--- src/rtl/seg_scan_pkg.sv ---
// seg_scan_pkg: shared types, limits and helpers for the 7-segment scan controller.
package seg_scan_pkg;

    typedef enum logic [1:0] {
        IDLE  = 2'd0,
        BLANK = 2'd1,
        SHOW  = 2'd2
    } state_e;

    localparam int MAX_DIGITS = 8;

    // Digit enable pattern for one digit; active_low inverts it for common-anode drivers.
    function automatic logic [MAX_DIGITS-1:0] idx_to_onehot(input logic [2:0] idx,
                                                            input logic       active_low);
        logic [MAX_DIGITS-1:0] oh;
        oh      = '0;
        oh[idx] = 1'b1;
        return active_low ? ~oh : oh;
    endfunction

endpackage

--- src/rtl/seg_scan_timer.sv ---
// seg_scan_timer: loadable down-counter that parks at zero and flags terminal count.
module seg_scan_timer #(
    parameter int WIDTH = 8
) (
    input  logic             clk_i,
    input  logic             rst_ni,
    input  logic             load_i,
    input  logic [WIDTH-1:0] load_val_i,
    output logic [WIDTH-1:0] count_o,
    output logic             tc_o
);

    logic [WIDTH-1:0] count_q;

    // Reload has priority; otherwise count down and hold at zero.
    always_ff @(posedge clk_i) begin
        if (!rst_ni) begin
            count_q <= '0;
        end else if (load_i) begin
            count_q <= load_val_i;
        end else if (count_q != '0) begin
            count_q <= count_q - WIDTH'(1);
        end
    end

    assign count_o = count_q;
    assign tc_o    = (count_q == '0);

endmodule

--- src/rtl/seg_scan_ctrl.sv ---
// seg_scan_ctrl: time-multiplexed N-digit 7-segment scan controller driving one shared decoder.
// Optional leading-zero blanking is built when SEG_SCAN_LZ_BLANK_EN is defined.
import seg_scan_pkg::*;

module seg_scan_ctrl #(
    parameter int NUM_DIGITS       = 4,
    parameter int REFRESH_DIV      = 50000,
    parameter int BLANK_CYCLES     = 16,
    parameter int DIGIT_ACTIVE_LOW = 0
) (
    input  logic                    clk,
    input  logic                    rst_n,
    input  logic                    en,
    input  logic                    load,
    input  logic [4*NUM_DIGITS-1:0] digits_in,
    input  logic [NUM_DIGITS-1:0]   dp_in,
    output logic [3:0]              bcd_out,
    output logic                    dp_out,
    output logic [NUM_DIGITS-1:0]   digit_sel,
    output logic                    frame_done
);

    localparam int IW      = (NUM_DIGITS > 1) ? $clog2(NUM_DIGITS) : 1;
    localparam int MAX_CNT = (REFRESH_DIV > BLANK_CYCLES) ? REFRESH_DIV : BLANK_CYCLES;
    localparam int TW      = (MAX_CNT > 1) ? $clog2(MAX_CNT) : 1;

    localparam logic [TW-1:0] SHOW_LOAD   = TW'(REFRESH_DIV - 1);
    localparam logic [TW-1:0] BLANK_LOAD  = TW'((BLANK_CYCLES > 0) ? BLANK_CYCLES - 1 : 0);
    localparam state_e        ENTRY_STATE = (BLANK_CYCLES > 0) ? BLANK : SHOW;
    localparam logic [TW-1:0] ENTRY_LOAD  = (BLANK_CYCLES > 0) ? BLANK_LOAD : SHOW_LOAD;
    localparam logic [IW-1:0] LAST_IDX    = IW'(NUM_DIGITS - 1);
    localparam logic          ACT_LOW     = (DIGIT_ACTIVE_LOW != 0);

    state_e                  state_q, state_d;
    logic [IW-1:0]           idx_q, idx_d;
    logic [4*NUM_DIGITS-1:0] shadow_q, shadow_d;
    logic [NUM_DIGITS-1:0]   shadow_dp_q, shadow_dp_d;
    logic [4*NUM_DIGITS-1:0] pend_q, pend_d;
    logic [NUM_DIGITS-1:0]   pend_dp_q, pend_dp_d;
    logic                    pend_valid_q, pend_valid_d;
    logic [3:0]              bcd_q, bcd_d;
    logic                    dp_q, dp_d;
    logic [NUM_DIGITS-1:0]   sel_q, sel_d;
    logic                    fdone_q, fdone_d;

    logic                    tmr_load;
    logic [TW-1:0]           tmr_val;
    logic [TW-1:0]           tmr_cnt;
    logic                    tmr_tc;
    logic                    boundary;
    logic [NUM_DIGITS-1:0]   suppress;

    seg_scan_timer #(
        .WIDTH (TW)
    ) u_timer (
        .clk_i      (clk),
        .rst_ni     (rst_n),
        .load_i     (tmr_load),
        .load_val_i (tmr_val),
        .count_o    (tmr_cnt),
        .tc_o       (tmr_tc)
    );

    // Scan sequencing: pick the next state/digit and reload the timer on every state entry.
    always_comb begin
        state_d  = state_q;
        idx_d    = idx_q;
        tmr_load = 1'b0;
        tmr_val  = SHOW_LOAD;
        boundary = 1'b0;
        if (!en) begin
            state_d = IDLE;
            idx_d   = '0;
        end else begin
            case (state_q)
                IDLE: begin
                    state_d  = ENTRY_STATE;
                    idx_d    = '0;
                    tmr_load = 1'b1;
                    tmr_val  = ENTRY_LOAD;
                end
                BLANK: begin
                    if (tmr_tc) begin
                        state_d  = SHOW;
                        tmr_load = 1'b1;
                        tmr_val  = SHOW_LOAD;
                    end
                end
                SHOW: begin
                    if (tmr_tc) begin
                        state_d  = ENTRY_STATE;
                        tmr_load = 1'b1;
                        tmr_val  = ENTRY_LOAD;
                        if (idx_q == LAST_IDX) begin
                            idx_d    = '0;
                            boundary = 1'b1;
                        end else begin
                            idx_d = idx_q + IW'(1);
                        end
                    end
                end
                default: begin
                    state_d = IDLE;
                    idx_d   = '0;
                end
            endcase
        end
    end

    // Shadow only changes while idle or at a frame boundary so a frame never mixes old and new data.
    always_comb begin
        shadow_d     = shadow_q;
        shadow_dp_d  = shadow_dp_q;
        pend_d       = pend_q;
        pend_dp_d    = pend_dp_q;
        pend_valid_d = pend_valid_q;
        if ((state_q == IDLE) || boundary) begin
            if (load) begin
                shadow_d     = digits_in;
                shadow_dp_d  = dp_in;
                pend_valid_d = 1'b0;
            end else if (pend_valid_q) begin
                shadow_d     = pend_q;
                shadow_dp_d  = pend_dp_q;
                pend_valid_d = 1'b0;
            end
        end else if (load) begin
            pend_d       = digits_in;
            pend_dp_d    = dp_in;
            pend_valid_d = 1'b1;
        end
    end

`ifdef SEG_SCAN_LZ_BLANK_EN
    // A zero digit with only zeros above it stays dark unless its decimal point is set; digit 0 always lights.
    always_comb begin
        logic zero_run;
        suppress = '0;
        zero_run = 1'b1;
        for (int k = NUM_DIGITS - 1; k >= 1; k--) begin
            zero_run    = zero_run && (shadow_d[4*k +: 4] == 4'd0);
            suppress[k] = zero_run && !shadow_dp_d[k];
        end
    end
`else
    assign suppress = '0;
`endif

    // Output values for the coming cycle, so every output lines up with the registered state.
    always_comb begin
        int  sel_idx;
        logic next_tc;
        sel_idx = int'(idx_d);
        bcd_d   = 4'd0;
        dp_d    = 1'b0;
        sel_d   = {NUM_DIGITS{ACT_LOW}};
        if (state_d != IDLE) begin
            bcd_d = shadow_d[4*sel_idx +: 4];
            dp_d  = shadow_dp_d[idx_d] && !suppress[idx_d];
        end
        if ((state_d == SHOW) && !suppress[idx_d]) begin
            sel_d = NUM_DIGITS'(idx_to_onehot(3'(idx_d), ACT_LOW));
        end
        next_tc = tmr_load ? (tmr_val == '0) : (tmr_cnt <= TW'(1));
        fdone_d = (state_d == SHOW) && (idx_d == LAST_IDX) && next_tc;
    end

    // State, data and output registers with synchronous reset that aborts any scan in progress.
    always_ff @(posedge clk) begin
        if (!rst_n) begin
            state_q      <= IDLE;
            idx_q        <= '0;
            shadow_q     <= '0;
            shadow_dp_q  <= '0;
            pend_q       <= '0;
            pend_dp_q    <= '0;
            pend_valid_q <= 1'b0;
            bcd_q        <= 4'd0;
            dp_q         <= 1'b0;
            sel_q        <= {NUM_DIGITS{ACT_LOW}};
            fdone_q      <= 1'b0;
        end else begin
            state_q      <= state_d;
            idx_q        <= idx_d;
            shadow_q     <= shadow_d;
            shadow_dp_q  <= shadow_dp_d;
            pend_q       <= pend_d;
            pend_dp_q    <= pend_dp_d;
            pend_valid_q <= pend_valid_d;
            bcd_q        <= bcd_d;
            dp_q         <= dp_d;
            sel_q        <= sel_d;
            fdone_q      <= fdone_d;
        end
    end

    assign bcd_out    = bcd_q;
    assign dp_out     = dp_q;
    assign digit_sel  = sel_q;
    assign frame_done = fdone_q;

endmodule

--- config.mk ---
export PLATFORM = asap7
export DESIGN_NAME = seg_scan_ctrl
export DESIGN_NICKNAME = d
export VERILOG_FILES = /design/src/rtl/seg_scan_pkg.sv /design/src/rtl/seg_scan_timer.sv /design/src/rtl/seg_scan_ctrl.sv
export SDC_FILE = /design/constraint.sdc
export NUM_CORES = 1
export LEC_CHECK = 0
export ABC_AREA = 0
export BUFFER_PORTS_ARGS = -buffer_cell BUFx2_ASAP7_75t_R
export CORE_ASPECT_RATIO = 0.7
export CORE_MARGIN = 1.2
export CORE_UTILIZATION = 55
export CORNER = TC
export DETAILED_ROUTE_END_ITERATION = 10
export PLACE_DENSITY = 0.76
export SYNTH_ARGS = -nofsm -noshare
export SYNTH_HDL_FRONTEND = slang
export SYNTH_SLANG_ARGS = --single-unit
export TNS_END_PERCENT = 1
--- constraint.sdc ---
# times in ps, capacitances in fF
create_clock -name clk -period 580 [get_ports clk]
set_input_delay 29 -clock clk [delete_from_list [all_inputs] [get_ports clk]]
set_output_delay 29 -clock clk [all_outputs]
set_load 1 [all_outputs]
* Word-level counts from Yosys, hierarchy flattened
Cells that the tools add are included.
Cells by class: equality and inequality tests 5, bitwise gates (word level) 2, $add $sub $neg 2, mux-type cells 33, shift-type cells 1, magnitude comparators 4, reduce and logical (&&, ||, !) cells 18
Operators by type and width (number):
- $mux W16 | 7
- $logic_not A16 Y1 | 2
- $pmux W16 S2 | 1
- $le A16 B1 Y1 const B | 1
- $reduce_bool A16 Y1 | 1
- $shiftx A16 B5 Y4 | 1
- $sub A16 B1 Y16 const B | 1
- $mux W2 | 6
- $mux W4 | 3
- $mux W1 | 10
- $eq A2 B2 Y1 const B | 4
- $pmux W2 S3 | 1
- $reduce_and A2 Y1 | 3
- $logic_and A1 B1 Y1 | 5
- $bmux W1 S2 | 2
- $lt A2 B4 Y1 const B | 1
- $pmux W2 S2 | 1
- $reduce_bool A2 Y1 | 2
- $reduce_or A2 Y1 | 2
- $lt A2 B3 Y1 const B | 1
- $add A2 B1 Y2 const B | 1
- $demux W1 S2 | 1
- $eq A2 B1 Y1 const B | 1
- $ge A2 B1 Y1 const B | 1
- other kinds (5) | 6
Word-level totals: bits in registers 71, output and inout port bits 10

* Longest topological paths before layout
Gate-level depths: netlist (run 1).
depth after elaboration 10, gate-level depth with buffers 10

* Modules after synthesis
Synthesis (run 1) repeated with hierarchy kept, for this count alone.
Unflattened totals: cell total of the unflattened synthesis 452, area, all modules 56.031 sq um
By module, submodules not included:
- seg_scan_ctrl | cells an instance 342, times used 1, seq. area each 16.038 sq um, area an instance 41.947 sq um
- seg_scan_timer | cells an instance 110, times used 1, seq. area each 4.666 sq um, area an instance 14.084 sq um

* Least setup slack after synthesis (run 1)
Ideal clock, no wire load.
kind register to register, from register u_timer.count_q[1], in the netlist u_timer.count_o[1], to register bcd_q[3], in the netlist bcd_out[3], setup slack 248.5 ps, stages on the path, launching flop included 11, path buffers 3, data arrival time 312.3 ps, path through DFFHQNx1 AND4x1 BUFx6f AND2x2 AO32x1 BUFx6f NAND2x2 BUFx6f AOI22x1 AND4x1 AO211x2
On the way: longest elaborated chain between the ends 7, elaborated cells between the ends (all ways) 16, classes of those cells shift (1); mux (11); reduce/logical (4)
RTL lines:
- from (decl) | line seg_scan_timer.sv:13 | logic [WIDTH-1:0] count_q;
- from (signal assigned) | line seg_scan_timer.sv:20 | count_q <= load_val_i;
- from (signal assigned) | line seg_scan_timer.sv:22 | count_q <= count_q - WIDTH'(1);
- $logic_not A16 Y1 (*) | line seg_scan_timer.sv:27 | assign tc_o = (count_q == '0);
- $mux W1 | line seg_scan_ctrl.sv:90 | if (tmr_tc) begin
- $mux W1 | line seg_scan_ctrl.sv:75 | case (state_q)
- $mux W1 | line seg_scan_ctrl.sv:71 | if (!en) begin
- $logic_or A1 B1 Y1 | line seg_scan_ctrl.sv:117 | if ((state_q == IDLE) || boundary) begin
- $mux W16 | line seg_scan_ctrl.sv:117
- $shiftx A16 B5 Y4 | line seg_scan_ctrl.sv:158 | bcd_d = shadow_d[4*sel_idx +: 4];
- to (signal assigned) | line seg_scan_ctrl.sv:178 | bcd_q <= 4'd0;
- to (signal assigned) | line seg_scan_ctrl.sv:190 | bcd_q <= bcd_d;
- to (decl) | line seg_scan_ctrl.sv:41 | logic [3:0] bcd_q, bcd_d;
Every way passes the cells marked *; elsewhere a longest branch is shown, timed or not. A chain may end at the register's enable or synchronous reset.

* Final worst setup path (run 1)
Same ends and word-level chain as after synthesis.

==> impl_metrics.env, run 1 <==
export IMPL_hp_class="primary input to register"
export IMPL_synth_comb_area_leader="compound AO/OA/AOI/OAI gates"
export IMPL_outcome="finished, final reports clean"
export IMPL_placementRows=29
export IMPL_cts_tree="built"
export IMPL_synth_xor_area_share_pct=2.80
export IMPL_yosysTopAreaCell="DFFHQNx1"
export IMPL_hpwlAfterDp_um=634
export IMPL_hp_start="dp_in[2]"
export IMPL_fmaxAchievable_mhz=2440
export IMPL_ios=34
export IMPL_yosysTopAreaCellShare_pct=40.1
export IMPL_worstReg2RegStart="u_timer.count_o[1]$_SDFFE_PN0P_"
export IMPL_synth_common_cells="71 x DFFHQNx1, 51 x INVx1, 37 x OA211x2"
export IMPL_postSynthCellCount=388
export IMPL_seq_area_frac_synth_pct=40.1
export IMPL_area_sequential_um2=20.7
export IMPL_drc=0
export IMPL_die_y_um=10.5
export IMPL_worst_pin_slew_ps=196
export IMPL_cts_inserted_buffers=9
export IMPL_clkTransAtPathRegs_ps=23
export IMPL_vdd_drop_max_v=0.00214
export IMPL_rsz0062_at_grt="false"
export IMPL_finClkSkew_ps=4.02
export IMPL_postCtsSetupRepairBufs=0
export IMPL_multi_input_area_um2=26.1
export IMPL_detail_route_vias_per_cell=7.13
export IMPL_ctsResizeCount=0
export IMPL_first_global_vias=3229
export IMPL_finalSetupViolCount=0
export IMPL_ys_warn_count=1
export IMPL_routedWlPerCell_um=1.87
export IMPL_cts_buffer_depth=2
export IMPL_dr_first_iter_drc_count=69
export IMPL_initial_core_util_pct=57.3
export IMPL_ant_nets=0
export IMPL_ys_async_sr_fraction_pct=0
export IMPL_setup_slack_ps=170
export IMPL_setup_worst_path_start_class="register"
export IMPL_grt_max_degree=61
export IMPL_cts_root_buf="BUFx4"
export IMPL_synth_flop_cell="DFFHQNx1"
export IMPL_globalRouteTotalUtil_pct=7.91
export IMPL_synth_compound_area_share_pct=27.4
export IMPL_end_kind="register"
export IMPL_grt_pass1_wl_um=1500
export IMPL_clk_latency_ps=63
export IMPL_critPathLaunch="u_timer.count_o[1]$_SDFFE_PN0P_"
export IMPL_fillers=456
export IMPL_cp_required_ps=630
export IMPL_syn_to_final_growth_pct=10.0
export IMPL_yosysMostFrequentCell="DFFHQNx1"
export IMPL_drt_wl_total_um=920
export IMPL_syn_avg_cell_area_um2=0.133
export IMPL_first_pass_iters=4
export IMPL_pwr_density_cell_mw_per_mm2=9050
export IMPL_cp_max_fo=15
export IMPL_crit_type="register to register"
export IMPL_slew_viol_final=0
export IMPL_dpl_worst_slack_ps=172
export IMPL_yosys_top_cells_area="DFFHQNx1 40%, OA211x2 8.4%, NAND2x1 5.8%"
export IMPL_fin_crit_sh_pct=70.7
export IMPL_dr_total_vias=3500
export IMPL_finalSetupTns_ps=0
export IMPL_layout_nets=452
export IMPL_dieArea_um2=147
export IMPL_ys_seq_elements=71
export IMPL_finalHoldViolCount=0
export IMPL_coreArea_um2=90.1
export IMPL_synth_area_um2=51.6
export IMPL_crit_arrival_ps=461
export IMPL_layout_drive_gt1_share_pct=38.1
export IMPL_synthAdderAreaFrac_pct=0.254
export IMPL_slew_limit_headroom_pct=38.9
export IMPL_grt_overflow=0
export IMPL_fin_crit_ps=410
export IMPL_max_cap_violations=0
export IMPL_n_antenna_cell=0
export IMPL_synthesis_nets=412
export IMPL_place_congestion=0.586
export IMPL_yosysUniqueCellTypes=33
export IMPL_port_buffers=33
export IMPL_die_w_um=14.0
export IMPL_leakage_nw=47.6
export IMPL_cts_sinks=71
export IMPL_synthSimpleGateAreaFrac_pct=20.1
export IMPL_htreeDepth=3
==> flip-flops by register name, indices dropped and copies added, names as in the netlist, 2 cells and up <==
signal / flops
pend_dp_q: 4
digit_sel: 4
idx_q: 2
shadow_dp_q: 4
u_timer.count_o: 16
pend_q: 16
state_q: 2
bcd_out: 4
shadow_q: 16
==> where the power goes <==
| group | switching [mW] | total, mW | leakage (nW) | internal (mW) |
|---|---|---|---|---|
| clock | 0.0488 | 0.105 | 2.34 | 0.0565 |
| sequential | 0.0197 | 0.206 | 15.9 | 0.186 |
| combinational | 0.100 | 0.203 | 29.4 | 0.102 |
==> worst max-delay path: stages (launching register included) <==
cell and delay (ps):
DFFHQNx1 70, AND4x1 45, AND2x2 37, AO32x1 73
BUFx3 53, AO32x1 38, AOI211x1 19, AND4x1 35
AO211x2 24
==> final cells by class <==
class	count	share of cell area (%)
inverter	51	3.93
sequential	71	36.5
multi-input combinational	238	45.9
clock buffer	15	3.16
clock inverter	1	0.128
timing repair buffer	57	7.40
tap	58	2.98
==> routing by layer <==
metal	vias up	global-route usage, %	share of wire, %	wire [um]
M1	1438	-	-	-
M2	1796	19.9	43	391
M3	239	13.3	42	385
M4	25	3.03	12	108
M5	2	2.67	3.5	32
M6	0	0	0.11	1
M7	-	0	0	0
==> what timing repair did <==
| item | in CTS | in global routing |
|---|---|---|
| endpoints found under the hold margin | 21 | 0 |
| setup endpoints to repair | 0 | 0 |
| hold buffers | 21 | 0 |
==> cells by family after synthesis <==
kind of cell	count (synthesis)
compound gates	114
simple gates	114
xor+xnor	9
flops	71
buf+inv	79
fa+ha+maj	1
==> metrics by stage <==
stage / util (%) / hold WS (ps) / instance area (um2) / cells / power [mW]
6_report: 63.0 / 13.8 / 56.8 / 491 / 0.514
5_1_grt: 63.0 / 9.06 / 56.8 / 491 / 0.530
4_1_cts: 63.0 / 12.1 / 56.8 / 491 / 0.513
3_5_place_dp: 59.3 / 66.3 / 53.4 / 454 / 0.409
3_3_place_gp: 59.3 / 66.2 / 53.4 / 454 / 0.407
2_1_floorplan: - / 48.4 / 51.6 / 388 / 0.397
==> worst paths after layout <==
check / end / slack (ps) / depth (start not counted)
min: pend_dp_q[2]$_SDFFE_PN0P_ / 14 / 3
max reg2reg: bcd_out[3]$_SDFF_PN0_ / 170 / 8
min reg2reg: shadow_q[9]$_SDFF_PN0_ / 68 / 2
max: bcd_out[3]$_SDFF_PN0_ / 170 / 8
==> cell usage in the layout, fill, tap and decap left out, types with 2 or more instances in the layout <==
| master | instances |
|---|---|
| DFFHQNx1 | 71 |
| BUFx2 | 56 |
| INVx1 | 51 |
| OA211x2 | 37 |
| NAND2x1 | 34 |
| AND2x2 | 30 |
| AND3x1 | 23 |
| AO21x1 | 17 |
| AO22x1 | 16 |
| AND4x1 | 13 |
| AOI22x1 | 11 |
| XNOR2x2 | 9 |
| BUFx4 | 9 |
| AO221x1 | 8 |
| NOR2x1 | 7 |
| OA21x2 | 6 |
| AO32x1 | 4 |
| AOI21x1 | 4 |
| OR3x1 | 3 |
| BUFx10 | 3 |
| BUFx3 | 3 |
| AO22x2 | 2 |
| OAI22x1 | 2 |
| AOI211x1 | 2 |
| AO211x2 | 2 |
Power figures use the tool's default switching activity.
==> inputs of run 2 (changes only) <==
Clock period 580 ps to 430 ps, I/O delays scaled along.
==> run 2 against run 1 <==
Against the previous run: register-to-register slack got worse by 130 ps; fmax rose by 5.6%; sequential power grew 34%; non-clock buffer count is 2 higher; clock power grew 33%; largest power group unchanged; sequential share of layout area is 0.16 points lower; sequential cell count did not move.
==> impl_metrics.env, run 2 (synthesized netlist as in run 1, its figures left out) <==
export IMPL_placed_area_um2=53.7
export IMPL_end_kind="register"
export IMPL_grt_pass1_wl_um=1530
export IMPL_fmaxAchievable_mhz=2580
export IMPL_coreArea_um2=90.1
export IMPL_sw_frac_of_total_pct=33.0
export IMPL_wl_m3_um=394
export IMPL_rsz0062_at_grt="false"
export IMPL_pwr_density_cell_mw_per_mm2=12100
export IMPL_drt_wl_total_um=929
export IMPL_ant_nets=0
export IMPL_crit_type="register to register"
export IMPL_die_w_um=14.0
export IMPL_slew_viol_final=0
export IMPL_cts_buffer_depth=2
export IMPL_first_global_vias=3270
export IMPL_layout_common_cells="71 x DFFHQNx1, 55 x BUFx2, 51 x INVx1, 37 x OA211x2, 34 x NAND2x1"
export IMPL_cts_tree="built"
export IMPL_port_buffers=33
export IMPL_dr_wl_m4_um=108
export IMPL_grt_overflow=0
export IMPL_vdd_drop_max_v=0.00284
export IMPL_finClkSkew_ps=4.45
export IMPL_cts_root_buf="BUFx4"
export IMPL_clkPwrFrac_pct=20.3
export IMPL_routedWlPerCell_um=1.88
export IMPL_hp_class="primary input to register"
export IMPL_cp_max_fo=39
export IMPL_finalNonFillerCells=493
export IMPL_drc=0
export IMPL_hold_worst_slack_ps=7.15
export IMPL_dr_first_iter_drc_count=116
export IMPL_clk_latency_ps=63
export IMPL_place_congestion=0.554
export IMPL_finalHoldViolCount=0
export IMPL_outcome="finished, final reports clean"
export IMPL_p_int_uw=463
export IMPL_finalSetupViolCount=0
export IMPL_grt_max_degree=40
export IMPL_initial_core_util_pct=57.3
export IMPL_dp_cells=456
export IMPL_cts_inserted_buffers=9
export IMPL_die_y_um=10.5
export IMPL_placementRows=29
export IMPL_fin_crit_ps=388
export IMPL_p_sw_uw=228
export IMPL_detail_route_vias_per_cell=7.24
export IMPL_leakage_nw=48.1
export IMPL_htreeDepth=3
export IMPL_dr_total_vias=3570
export IMPL_layout_drive_gt1_share_pct=38.4
export IMPL_clkTransAtPathRegs_ps=23
export IMPL_first_pass_iters=3
export IMPL_cts_sinks=71
export IMPL_max_cap_violations=0
export IMPL_slew_limit_headroom_pct=58.7
export IMPL_combPwrFrac_pct=39.8
export IMPL_dieArea_um2=147
export IMPL_pwr_share_seq_pct=39.9
export IMPL_n_antenna_cell=0
export IMPL_fin_crit_sh_pct=90.3
export IMPL_layout_nets=454
export IMPL_cp_required_ps=486
export IMPL_setup_worst_path_start_class="register"
export IMPL_globalRouteTotalUtil_pct=8.07
export IMPL_syn_to_final_growth_pct=10.5
export IMPL_layout_commonest_cell="DFFHQNx1"
export IMPL_worst_pin_slew_ps=132
export IMPL_final_area_um2=57.0
export IMPL_wl_m2_um=396
export IMPL_ios=34
export IMPL_hpwlAfterDp_um=634
export IMPL_crit_arrival_ps=445
export IMPL_finalSetupTns_ps=0
[run 2: final cells by class]
class | instances | area [um2]
Clock inverter | 1 | 0.0729
Tap cell | 58 | 1.69
Timing Repair Buffer | 59 | 4.49
Fill cell | 442 | 33.1
Multi-Input combinational cell | 238 | 26.1
Clock buffer | 15 | 1.75
Sequential cell | 71 | 20.7
Inverter | 51 | 2.23
[run 2: worst max-delay path, cell delays in order (launching register included)]
cell      delay [ps]
DFFHQNx1          71
AND4x1            64
AND4x1            75
AOI22x1           44
NAND2x1           26
BUFx6f            39
NAND2x1           14
OA211x2           37
[run 2: power groups by stage]
stage	registers, mW	clock network, mW	logic (mW)
2_1_floorplan	0.280	0	0.255
3_3_place_gp	0.284	0	0.267
3_5_place_dp	0.284	0	0.269
4_1_cts	0.276	0.142	0.273
5_1_grt	0.278	0.148	0.289
6_report	0.276	0.140	0.275
[run 2: what timing repair did]
action	CTS	global route
hold buffers	21	0
hold endpoints to repair	22	0
gates resized for setup	0	0
setup buffers	0	0
[run 2: through the flow]
| stage | util (%) | total power [mW] | setup WS [ps] |
|---|---|---|---|
| global route | 63.3 | 0.715 | 27.5 |
| finish | 63.3 | 0.691 | 41.7 |
| CTS | 63.3 | 0.691 | 50.9 |
| detailed placement | 59.6 | 0.553 | 56.5 |
| floorplan | - | 0.535 | 98.5 |
| global placement | 59.6 | 0.551 | 61.7 |
[run 2: worst paths after layout]
kind,from,end,slack (ps),cells past startpoint
hold reg to reg,shadow_q[1]$_SDFF_PN0_,shadow_q[1]$_SDFF_PN0_,68,2
setup reg to reg,u_timer.count_o[1]$_SDFFE_PN0P_,pend_dp_q[3]$_SDFFE_PN0P_,42,7
setup / recovery,u_timer.count_o[1]$_SDFFE_PN0P_,pend_dp_q[3]$_SDFFE_PN0P_,42,7
hold / removal,digits_in[3],pend_q[3]$_SDFFE_PN0P_,7,3
[run 2: layer usage]
metal / vias to the layer above / part of all wire (%) / global-route usage (%)
M2: 1885 / 43 / 19.7
M7: - / 0 / 0
M1: 1442 / - / -
M6: 0 / 0 / 0
M5: 0 / 3.2 / 2.50
M4: 25 / 12 / 3.84
M3: 218 / 42 / 13.7
==> inputs of run 3 (changes only) <==
Settings changed: PLACE_DENSITY 0.76 to 0.78.
==> run 3 against run 2 <==
Against the previous run: worst hold slack improved by 0.89 ps; sequential cell count is the same; count of clock-buffer cells in the layout is the same; sequential power hardly changed; setup slack worse by 19 ps; first-iteration DRC count is 16% lower; clock power shrank 12%; fmax is 4.6% lower; via count down 1.0%; power shrank 2.4%; critical path depth unchanged; critical path type unchanged; critical endpoint is now pend_q[10]$_SDFFE_PN0P_; highest routed layer unchanged.
==> impl_metrics.env, run 3 (synthesized netlist as in run 1, its figures left out) <==
export IMPL_cts_inserted_buffers=9
export IMPL_htreeDepth=3
export IMPL_port_buffers=33
export IMPL_grt_overflow=0
export IMPL_dpl_worst_slack_ps=36.1
export IMPL_layout_nets=455
export IMPL_dr_total_vias=3534
export IMPL_finClkSkew_ps=3.76
export IMPL_first_global_vias=3172
export IMPL_die_w_um=14.0
export IMPL_ios=34
export IMPL_layout_common_cells="71 x DFFHQNx1, 58 x BUFx2, 51 x INVx1, 37 x OA211x2, 34 x NAND2x1"
export IMPL_wl_m2_um=402
export IMPL_worst_pin_slew_ps=133
export IMPL_outcome="finished, final reports clean"
export IMPL_max_cap_violations=0
export IMPL_cts_tree="built"
export IMPL_finalSetupViolCount=0
export IMPL_pwr_density_cell_mw_per_mm2=11900
export IMPL_wl_m3_um=378
export IMPL_layout_commonest_cell="DFFHQNx1"
export IMPL_detail_route_vias_per_cell=7.17
export IMPL_clk_latency_ps=62
export IMPL_postCtsSetupRepairBufs=0
export IMPL_fin_crit_ps=407
export IMPL_n_antenna_cell=0
export IMPL_cts_root_buf="BUFx4"
export IMPL_setup_slack_ps=23.1
export IMPL_fillers=470
export IMPL_cp_max_fo=28
export IMPL_placementRows=29
export IMPL_r2r_setup_slack_ps=23
export IMPL_globalRouteTotalUtil_pct=7.63
export IMPL_fin_crit_sh_pct=94.6
export IMPL_vdd_drop_max_v=0.00262
export IMPL_dieArea_um2=147
export IMPL_crit_type="register to register"
export IMPL_hpwlAfterDp_um=625
export IMPL_worstReg2RegStart="u_timer.count_o[1]$_SDFFE_PN0P_"
export IMPL_cts_sinks=71
export IMPL_cp_required_ps=487
export IMPL_finalSetupTns_ps=0
export IMPL_routedWlPerCell_um=1.83
export IMPL_crit_arrival_ps=464
export IMPL_ant_nets=0
export IMPL_die_y_um=10.5
export IMPL_clkTransAtPathRegs_ps=22
export IMPL_initial_core_util_pct=57.3
export IMPL_layout_drive_gt1_share_pct=38.4
export IMPL_drc=0
export IMPL_place_congestion=0.563
export IMPL_coreArea_um2=90.1
export IMPL_finalHoldViolCount=0
export IMPL_drt_wl_total_um=902
export IMPL_ctsResizeCount=0
export IMPL_hp_start="digits_in[11]"
export IMPL_leakage_nw=47.6
export IMPL_grt_pass1_wl_um=1460
export IMPL_end_kind="register"
export IMPL_slew_limit_headroom_pct=58.5
export IMPL_highest_layer="M5"
export IMPL_hp_class="primary input to register"
export IMPL_rsz0062_at_grt="false"
export IMPL_critPathLaunch="u_timer.count_o[1]$_SDFFE_PN0P_"
export IMPL_slew_viol_final=0
export IMPL_cts_buffer_depth=2
export IMPL_dr_wl_m4_um=97
export IMPL_first_pass_iters=4
export IMPL_hold_worst_slack_ps=8.04
export IMPL_setup_worst_path_start_class="register"
export IMPL_fmaxAchievable_mhz=2460
export IMPL_syn_to_final_growth_pct=9.97
export IMPL_grt_max_degree=33
export IMPL_dr_first_iter_drc_count=97
[run 3: changes by cell type in the layout (fill, tap and decap cells not counted)]
cell    change
BUFx2       +3
BUFx3       +2
BUFx4f      -2
BUFx10      -1
BUFx6f      -1
INVx3       -1
[run 3: path summary, 6_finish.rpt]
check                       endpoint  cells after the start
max reg2reg  pend_q[10]$_SDFFE_PN0P_                      7
min          pend_q[11]$_SDFFE_PN0P_                      3
max          pend_q[10]$_SDFFE_PN0P_                      7
min reg2reg   shadow_q[1]$_SDFF_PN0_                      2
[run 3: final cells by class]
cell class	count	area [um2]	area share (%)
clock buffers	15	1.53	2.70
inverters	51	2.23	3.93
multi-input cells	238	26.1	45.9
flip-flops and latches	71	20.7	36.5
well taps	58	1.69	2.98
repair buffers	60	4.52	7.97
[run 3: through the flow]
step | instance area (um2) | cells | utilization, % | total power [mW]
5_1_grt | 56.7 | 493 | 63.0 | 0.696
6_report | 56.7 | 493 | 63.0 | 0.675
3_3_place_gp | 53.7 | 457 | 59.6 | 0.551
2_1_floorplan | 51.6 | 388 | - | 0.535
4_1_cts | 56.7 | 493 | 63.0 | 0.674
3_5_place_dp | 53.7 | 457 | 59.6 | 0.553
[run 3: repair_timing]
action                                  CTS  global route
hold buffers                             21             0
endpoints found under the setup margin    0             0
hold endpoints to repair                 21             0
[run 3: layer usage]
layer,vias up,global-route usage (%)
M3,203,12.9
M4,23,2.97
M7,-,0
M1,1443,-
M5,0,2.07
M6,0,0
M2,1865,19.6
[run 3: worst max-delay path, stage by stage (launching register included)]
cell and delay (ps):
DFFHQNx1 70, AND4x1 64, AND4x1 73, AOI22x1 43
NAND2x1 29, BUFx3 49, NAND2x1 16, OA211x2 38
[run 3: where the power goes]
part / total, mW / internal, mW / switching [mW]
Combinational: 0.276 / 0.140 / 0.135
Sequential: 0.276 / 0.251 / 0.0248
Clock: 0.123 / 0.0605 / 0.0626
